## config.mk

```make
export PLATFORM = ihp-sg13g2
export DESIGN_NAME = pc_mux_reg
export DESIGN_NICKNAME = d
export VERILOG_FILES = /design/src/rtl/pc_mux_reg_pkg.sv /design/src/rtl/pc_prio_enc.sv /design/src/rtl/pc_mux_reg.sv
export SDC_FILE = /design/constraint.sdc
export NUM_CORES = 1
export LEC_CHECK = 0
export BUFFER_PORTS_ARGS = -buffer_cell sg13g2_buf_2
export CAP_MARGIN = 20
export CORE_ASPECT_RATIO = 0.75
export CORE_UTILIZATION = 45
export CTS_CLUSTER_SIZE = 7
export DETAILED_ROUTE_END_ITERATION = 6
export GPL_TIMING_DRIVEN = 0
export PLACE_DENSITY = 0.75
export SYNTH_ARGS = -nofsm -noshare
export SYNTH_HDL_FRONTEND = slang
export SYNTH_HIERARCHICAL = 1
export SYNTH_SLANG_ARGS = --single-unit
```

## constraint.sdc

```tcl
create_clock -name clk -period 1.1 [get_ports clk]
set_input_delay 0.22 -clock clk [delete_from_list [all_inputs] [get_ports clk]]
set_output_delay 0.22 -clock clk [all_outputs]
set_load 0.05 [all_outputs]
```

## src/rtl/pc_mux_reg_pkg.sv

```systemverilog
// Shared definitions for the fetch-stage next-PC selector: index-width rule,
// default reset PC and the candidate-source encoding.
package pc_mux_reg_pkg;

   // PC value loaded on reset unless the instance overrides it.
   localparam int unsigned DEFAULT_RESET_PC = 0;

   // Where the next PC comes from on a non-stalled cycle.
   typedef enum logic [1:0] {
      SEL_SEQ  = 2'd0,   // sequential increment
      SEL_LIVE = 2'd1,   // redirect requested this cycle
      SEL_PEND = 2'd2    // redirect captured earlier during a stall
   } sel_e;

   // Ceiling log2; clog2(0) and clog2(1) both return 0.
   function automatic int unsigned clog2(input int unsigned n);
      int unsigned r;
      int unsigned v;
      r = 0;
      v = 1;
      while (v < n) begin
         v = v << 1;
         r = r + 1;
      end
      return r;
   endfunction

   // Source-index width: clog2 of the source count, never narrower than one bit.
   function automatic int unsigned idx_width(input int unsigned n_src);
      int unsigned w;
      w = clog2(n_src);
      return (w < 1) ? 1 : w;
   endfunction

endpackage

```

## src/rtl/pc_prio_enc.sv

```systemverilog
// Combinational priority encoder over the redirect request vector; the
// highest set index wins.
module pc_prio_enc #(
   parameter int unsigned N_SRC = 4,
   parameter int unsigned IDX_W = 2
) (
   input  logic [N_SRC-1:0] src_valid,
   output logic             any_valid,
   output logic [IDX_W-1:0] win_idx
);

   // Scan upward so the last (highest) valid index overrides lower ones.
   always_comb begin
      any_valid = 1'b0;
      win_idx   = '0;
      for (int unsigned i = 0; i < N_SRC; i++) begin
         if (src_valid[i]) begin
            any_valid = 1'b1;
            win_idx   = IDX_W'(i);
         end
      end
   end

endmodule

```

## src/rtl/pc_mux_reg.sv

```systemverilog
// Fetch-stage next-PC selector and PC register. Chooses between the sequential
// increment, a live redirect and a redirect captured during a stall, and flags
// redirected fetches so later stages can squash.
module pc_mux_reg
   import pc_mux_reg_pkg::*;
#(
   parameter  int unsigned ADDR_W   = 10,
   parameter  int unsigned N_SRC    = 4,
   parameter  int unsigned INC      = 1,
   parameter  int unsigned RESET_PC = DEFAULT_RESET_PC,
   localparam int unsigned IDX_W    = idx_width(N_SRC)
) (
   input  logic                    clk,
   input  logic                    rst_n,
   input  logic                    stall,
   input  logic [N_SRC-1:0]        src_valid,
   input  logic [N_SRC*ADDR_W-1:0] src_addr,
   output logic [ADDR_W-1:0]       pc,
   output logic                    redirect,
   output logic [IDX_W-1:0]        redirect_idx,
   output logic                    pending
);

   localparam logic [ADDR_W-1:0] RST_PC_V = ADDR_W'(RESET_PC);
   localparam logic [ADDR_W-1:0] INC_V    = ADDR_W'(INC);

   // Architectural state
   logic [ADDR_W-1:0] pc_q,        pc_d;
   logic              redirect_q,  redirect_d;
   logic [IDX_W-1:0]  redir_idx_q, redir_idx_d;
   logic              pend_q,      pend_d;
   logic [ADDR_W-1:0] pend_addr_q, pend_addr_d;
   logic [IDX_W-1:0]  pend_idx_q,  pend_idx_d;

   // Live winner
   logic              live_any;
   logic [IDX_W-1:0]  live_idx;
   logic [ADDR_W-1:0] live_addr;
   logic              live_takes;
   sel_e              sel;

   pc_prio_enc #(
      .N_SRC (N_SRC),
      .IDX_W (IDX_W)
   ) u_prio_enc (
      .src_valid (src_valid),
      .any_valid (live_any),
      .win_idx   (live_idx)
   );

   // Extract the winning source's target address from the flattened bus.
   always_comb begin
      live_addr = '0;
      for (int unsigned i = 0; i < N_SRC; i++) begin
         if (IDX_W'(i) == live_idx) begin
            live_addr = src_addr[i*ADDR_W +: ADDR_W];
         end
      end
   end

   // Live request beats the pending entry when its index is at least as high;
   // this same test gates capture during a stall.
   always_comb begin
      live_takes = live_any && (!pend_q || (live_idx >= pend_idx_q));
      if (live_takes) begin
         sel = SEL_LIVE;
      end else if (pend_q) begin
         sel = SEL_PEND;
      end else begin
         sel = SEL_SEQ;
      end
   end

   // Next-state logic for PC, redirect flag and pending capture.
   always_comb begin
      pc_d        = pc_q;
      redirect_d  = 1'b0;
      redir_idx_d = '0;
      pend_d      = pend_q;
      pend_addr_d = pend_addr_q;
      pend_idx_d  = pend_idx_q;

      if (stall) begin
         if (live_takes) begin
            pend_d      = 1'b1;
            pend_addr_d = live_addr;
            pend_idx_d  = live_idx;
         end
      end else begin
         pend_d = 1'b0;
         unique case (sel)
            SEL_LIVE: begin
               pc_d        = live_addr;
               redirect_d  = 1'b1;
               redir_idx_d = live_idx;
            end
            SEL_PEND: begin
               pc_d        = pend_addr_q;
               redirect_d  = 1'b1;
               redir_idx_d = pend_idx_q;
            end
            default: begin
               pc_d = pc_q + INC_V;
            end
         endcase
      end
   end

   // State registers with asynchronous active-low reset.
   always_ff @(posedge clk or negedge rst_n) begin
      if (!rst_n) begin
         pc_q        <= RST_PC_V;
         redirect_q  <= 1'b0;
         redir_idx_q <= '0;
         pend_q      <= 1'b0;
         pend_addr_q <= '0;
         pend_idx_q  <= '0;
      end else begin
         pc_q        <= pc_d;
         redirect_q  <= redirect_d;
         redir_idx_q <= redir_idx_d;
         pend_q      <= pend_d;
         pend_addr_q <= pend_addr_d;
         pend_idx_q  <= pend_idx_d;
      end
   end

   assign pc           = pc_q;
   assign redirect     = redirect_q;
   assign redirect_idx = redir_idx_q;
   assign pending      = pend_q;

endmodule

```

==> results of run 1 <==
[through the flow]
step | cell area [um^2] | power (mW)
after global routing | 4110 | 2.77
after global placement | 3570 | 2.17
after detailed placement | 3670 | 2.20
final | 4110 | 2.65
after floorplan | 3030 | 1.99
after CTS | 3970 | 2.63
[logic make-up after synthesis]
family / after synthesis
DFF: 26
muxes: 30
and+or+nand+nor: 47
AOI/OAI and AO/OA: 34
buffers and inverters: 25
[where the power goes]
group	internal, mW	switching, mW
clock network	0.174	0.209
logic	0.360	0.349
registers	1.47	0.0921
total	2.00	0.650
[routing by layer]
layer	vias up	routed length (um)
Metal5	-	0
Metal4	0	88
Metal3	31	3560
Metal2	759	3700
Metal1	823	-
[worst register-to-register path, delay by kind of cell (launching register included)]
family                 cells  stage delay [ns]
multiplexers               1             0.16
AO/OA/AOI/OAI              3             0.32
AND/OR/NAND/NOR            1             0.12
flip-flops                 1             0.20
buffers and inverters      2             0.22
[registers in the layout (all words and copies together) (netlist names)]
| name | cells |
|---|---|
| redirect | 1 |
| redirect_idx | 2 |
| pend_idx_q | 2 |
| pending | 1 |
| pc | 10 |
| pend_addr_q | 10 |
[cells in the final DEF (no fill, tap or decap), types with 2 or more instances in the layout]
cell and count:
dfrbpq_2 2, nor4_1 2, nor2b_2 2, nand2_2 2, buf_1 24, buf_4 9
nor2_1 5, buf_16 4, a22oi_1 10, buf_8 5, or2_1 2, and2_1 2
dfrbpq_1 24, mux4_1 10, nand3_1 4, nand4_1 3, a21oi_1 4, inv_1 16
mux2_1 20, o21ai_1 13, a221oi_1 2, buf_2 65, nand2_1 14, nor3_1 4
nor2_2 2, a21o_1 2, a21oi_2 2
[path summary, 6_finish.rpt]
check,start,endpoint,depth (start not counted)
max,src_valid[2],pc[2]$_DFFE_PN0N_,10
min,pend_addr_q[1]$_DFFE_PN0P_,pend_addr_q[1]$_DFFE_PN0P_,1
max reg2reg,pend_idx_q[0]$_DFFE_PN0P_,pc[2]$_DFFE_PN0N_,7
min reg2reg,pend_addr_q[1]$_DFFE_PN0P_,pend_addr_q[1]$_DFFE_PN0P_,1
max in group asynchronous,rst_n,redirect_idx[0]$_DFF_PN0_,3
min in group asynchronous,rst_n,pc[5]$_DFFE_PN0N_,3
[final cells by class]
type	instances	area [um^2]	area share
buffer	10	154	0.0375
clock buffer	5	72.6	0.0176
clock inverter	2	10.9	0.00265
inverter	15	83.5	0.0203
multi-input combinational	111	1550	0.376
sequential	26	1280	0.311
timing repair buffer	92	967	0.235
[timing repair]
action                     in CTS  in global routing
cloned                          0                  0
pin swaps                       8                 11
gates resized for setup        17                 18
setup endpoints to repair      22                 22
hold endpoints to repair        0                  0
setup buffers                  12                  7
==> impl_metrics.toml, run 1 <==
[clocking]
max-clock-path-buffers = 2
hold_buffers = 0
numCtsBuffers = 5
cts.sinks = 26
clk_pin_slew_ns = 0.05
cts_root_buffer = "buf_4"
clock_latency_ns = 0.20
cts_tree = "built"
cts_max_level = 2

[timing]
layout_setup_ws_ns = -0.0612
drv_slew = 0
post-route-min-period_ns = 1.16
setup_tns_ns = -0.388
clock_skew_ns = 0.00317
setup_viol = 9
rsz0062_at_grt = "true"
holdWs_ns = 0.324
period_share = 1.06
tightest_slew_ns = 0.249
max_slew_margin = 0.901
max_freq_mhz = 861
fanout_violations = 0
finalHoldViolations = 0

[floorplan]
die_x_um = 129
ios = 61
start_util = 0.472
dieArea_um2 = 13700
tap_cells = 0
coreArea_um2 = 6370
rows = 18
die_h_um = 106

[route]
drtAntennaViolNets = 0
vias = 1613
viasPerCell = 6.18
wl_per_cell_um = 28.1
post-route-drc-count = 0
routed_wl_um = 7350
drt_iter0_markers = 105
firstDrtPassIters = 4

[yosys]
synth_top_area_frac = 0.424
synth_nets = 209
yosysMostFrequentCell = "dfrbpq_1"
synthXorXnorAreaFrac = 0
syn-cell-area_um2 = 3000
synth.area.mux_share = 0.248
yosysWarnings = 4
synth_cells = 162
synth_comb_area_leader = "multiplexers"
yosys.area.top_type = "dfrbpq_1"
syn_area_per_cell_um2 = 18.5
ys_seq_area_frac = 0.424
synthTopCellsByCount = "dfrbpq_1, mux2_1, inv_1, nand2_1, o21ai_1"
synth_compound_gate_area_share = 0.116
ys_top_cells_by_area = "dfrbpq_1, mux4_1, mux2_1"
yosys_most_used_dff = "dfrbpq_1"
synthDistinctLibCells = 28
ys_seq_elements = 26
synth_simple_gate_area_frac = 0.142

[layout]
final_cells = 261
nets = 308
fillers = 322
fin_util = 0.646
drive_above_1_share = 0.379
syn2layout_area_growth_pct = 37.0
antenna_cells = 0

[global_routing]
grt_pass1_wl_um = 11600
grt_max_degree = 9
grt_overflow = 0
grtUsageTotal = 0.0769
grt_pass1_vias = 1721
grt_util_metal4 = 0
busiest_layer = "Metal2"
global_route.usage.metal3 = 0.134
use_metal2 = 0.178
antenna_found_initial = 0

[placement]
portBuffers = 59
place_ws_ns = -0.476
gp_congestion = 0.575
dp_hpwl_um = 5710
placedCellCount = 236

[power_and_ir_drop]
leakagePower_nw = 174
peakVddDrop_mv = 4.21
p_per_area_nw_per_um2 = 645

[setup_path]
crit_top_cell = "o21ai_1"
endpoint_kind = "flop"
cp.required_ns = 1.17
cp.arrival_ns = 1.23
crit_path_cell_trace = "buf_16, inv_2, a21o_2, nor2b_2, o21ai_1, o21ai_1, buf_4, buf_1, mux2_1, o21ai_1"
crit_slowest_cell = "a21o_2"
rrSetupSlack_ns = -0.04
crit_path_start_kind = "input port"
cp_top_family = "compound AO/OA/AOI/OAI gates"
worst-path-buf-inv = 4
critPathKind = "input port to flop"
slowest_delay_ns = 0.17
cp_max_fo = 4

[outcome]
status = "complete, but fails checks"
violations = "negative setup slack"

[min_path]
hold_class = "flop to flop"

[job]
drv_cap = 0
Note: power is estimated with default switching activity, not from simulation.
==> inputs of run 2 (changes only) <==
- PLACE_DENSITY: 0.75 -> 0.74
- SYNTH_HIERARCHICAL: 1 -> not set
==> run 2 against run 1 <==
  * The run still ends with negative setup slack unresolved
  * Critical path depth is the same
  * Clock skew grew 0.0033 ns
  * Core utilization shrank 1.7 points
  * Critical endpoint unchanged
  * Largest power group unchanged
  * Highest routed layer unchanged
==> impl_metrics.toml, run 2 <==
[yosys]
synthDistinctLibCells = 31
ys_seq_area_frac = 0.413
synth_compound_gate_area_share = 0.210
synth_comb_area_leader = "simple AND/OR/NAND/NOR gates"
ys_top_cells_by_area = "dfrbpq_1, o21ai_1, a21oi_1"
yosys.area.top_type = "dfrbpq_1"
ys_seq_elements = 26
synth_top_area_frac = 0.413
yosys_most_used_dff = "dfrbpq_1"
syn_area_per_cell_um2 = 15.0
synthTopCellsByCount = "dfrbpq_1, o21ai_1, nand2_1"
yosysMostFrequentCell = "dfrbpq_1"
synth_nets = 253
synthXorXnorAreaFrac = 0.0188
synth_cells = 206
synth_simple_gate_area_frac = 0.216
yosysWarnings = 1
syn-cell-area_um2 = 3090
synth.area.mux_share = 0.0676

[setup_path]
cp.arrival_ns = 1.18
r2r-end = "pc[2]$_DFFE_PN0N_"
cp_top_family = "buffers and inverters"
critPathKind = "input port to flop"
worst-path-buf-inv = 5
endpoint_kind = "flop"
slowest_delay_ns = 0.17
crit_path_cell_trace = "buf_2, buf_2, or2_1, a21o_2, buf_8, a21oi_2, buf_8, buf_1, a22oi_1, a22oi_1"
cp.required_ns = 1.17
r2r-start = "pending$_DFFE_PN0P_"
cp_max_fo = 8
ff2ff_path_depth = 8
rrSetupSlack_ns = -0.01
crit_path_start_kind = "input port"
crit_slowest_cell = "a21o_2"

[layout]
nets = 348
syn2layout_area_growth_pct = 31.7
fillers = 335
layout_common_cells = "buf_2, buf_1, o21ai_1, dfrbpq_1, nand2_1"
antenna_cells = 0
mostFrequentLayoutCell = "buf_2"
drive_above_1_share = 0.329
final_cells = 301
fin_area_um2 = 4070

[placement]
place_ws_ns = -0.628
dp_hpwl_um = 5820
portBuffers = 58
placed_area_um2 = 3750
placedCellCount = 281
gp_congestion = 0.542

[floorplan]
coreArea_um2 = 6470
dieArea_um2 = 13900
start_util = 0.478
die_x_um = 131
ios = 61
die_h_um = 107
tap_cells = 0
rows = 18

[global_routing]
grt_pass1_wl_um = 12000
grt_pass1_vias = 1856
global_route.usage.metal3 = 0.130
use_metal2 = 0.193
grt_max_degree = 9
antenna_found_initial = 0
grt_overflow = 0
grt_util_metal4 = 0
grtUsageTotal = 0.0782
busiest_layer = "Metal2"

[timing]
max_slew_margin = 0.900
post-route-min-period_ns = 1.11
tightest_slew_ns = 0.250
fanout_violations = 0
rsz0062_at_grt = "true"
setup_viol = 1
clock_skew_ns = 0.00645
holdWs_ns = 0.291
setup_tns_ns = -0.0102
period_share = 1.01
finalHoldViolations = 0
max_freq_mhz = 901
drv_slew = 0
layout_setup_ws_ns = -0.0102

[clocking]
max-clock-path-buffers = 2
clock_latency_ns = 0.20
cts_root_buffer = "buf_4"
cts_max_level = 2
hold_buffers = 0
cts_tree = "built"
numCtsBuffers = 5
clk_pin_slew_ns = 0.05
cts.sinks = 26

[min_path]
hold_start = "pend_addr_q[9]$_DFFE_PN0P_"
hold_class = "flop to flop"
min_path_cells = 2
hold_path_end = "pend_addr_q[9]$_DFFE_PN0P_"

[power_and_ir_drop]
peakVddDrop_mv = 5.90
leakagePower_nw = 180
p_per_area_nw_per_um2 = 623

[route]
vias = 1729
drtAntennaViolNets = 0
routed_wl_um = 7820
viasPerCell = 5.74
drt_iter0_markers = 112
firstDrtPassIters = 4
wl_per_cell_um = 26.0
post-route-drc-count = 0

[outcome]
status = "complete, but fails checks"
violations = "negative setup slack"

[job]
drv_cap = 0
-- run 2: cell count changes after synthesis, sizes merged, moves of 4 or more --
| cell | before | now |
|---|---|---|
| a21oi | 6 | 18 |
| nor2b | 2 | 7 |
| inv | 15 | 10 |
| nand2 | 16 | 20 |
| nand2b | 1 | 14 |
| and2 | 2 | 9 |
| mux2 | 20 | 11 |
| mux4 | 10 | 0 |
| nand3 | 4 | 9 |
| buf | 10 | 15 |
| o21ai | 13 | 24 |
-- run 2: through the flow --
stage	power, mW	util
final	2.53	0.629
after global routing	2.65	0.629
after CTS	2.53	0.623
after detailed placement	2.11	0.579
after global placement	2.08	0.560
after floorplan	1.90	-
-- run 2: area by class of cell --
| cell class | count | area [um^2] | area share |
|---|---|---|---|
| inverters | 10 | 54.4 | 0.0134 |
| clock buffers | 5 | 72.6 | 0.0178 |
| multi-input cells | 155 | 1600 | 0.394 |
| plain buffers | 11 | 140 | 0.0344 |
| repair buffers | 92 | 902 | 0.222 |
| flip-flops and latches | 26 | 1280 | 0.316 |
| clock inverters | 2 | 10.9 | 0.00268 |
-- run 2: per-layer routing --
metal,up-vias,wire length (um)
Metal5,-,0
Metal4,0,277
Metal3,45,3600
Metal2,750,3940
Metal1,934,-
-- run 2: logic make-up (layout without fill, tap and decap cells) --
group,after synthesis,in the layout
flip-flops,26,26
buffers and inverters,25,120
AO/OA/AOI/OAI,64,64
AND/OR/NAND/NOR,76,76
XOR/XNOR,4,4
multiplexers,11,11
-- run 2: worst max path at each step --
| stage | start | endpoint | slack [ns] | cells past startpoint |
|---|---|---|---|---|
| 2_1_floorplan | pending$_DFFE_PN0P_ | pend_addr_q[9]$_DFFE_PN0P_ | -0.05 | 7 |
| 3_3_place_gp | src_valid[3] | pc[5]$_DFFE_PN0N_ | -0.12 | 8 |
| 3_5_place_dp | src_valid[3] | pend_addr_q[8]$_DFFE_PN0P_ | -0.63 | 11 |
| 4_1_cts | pending$_DFFE_PN0P_ | pc[7]$_DFFE_PN0N_ | -0.04 | 8 |
| 5_1_grt | pending$_DFFE_PN0P_ | pc[4]$_DFFE_PN0N_ | -0.08 | 7 |
| 6_report | src_valid[2] | pc[2]$_DFFE_PN0N_ | -0.01 | 10 |
-- run 2: worst reg2reg max path, stage by stage, from the launching register on --
cell	delay (ns)
dfrbpq_2	0.23
nand3b_1	0.10
a21o_2	0.17
buf_8	0.09
a21oi_2	0.08
buf_8	0.10
buf_1	0.07
a22oi_1	0.07
a22oi_1	0.08
-- run 2: timing repair --
action / CTS / global route
resized for setup: 23 / 11
pin swaps: 7 / 15
endpoints found under the setup margin: 24 / 17
setup buffers: 12 / 8
-- run 2: report_power, final --
part	switching [mW]	internal, mW
sequential	0.0775	1.44
combinational	0.336	0.293
clock	0.215	0.174
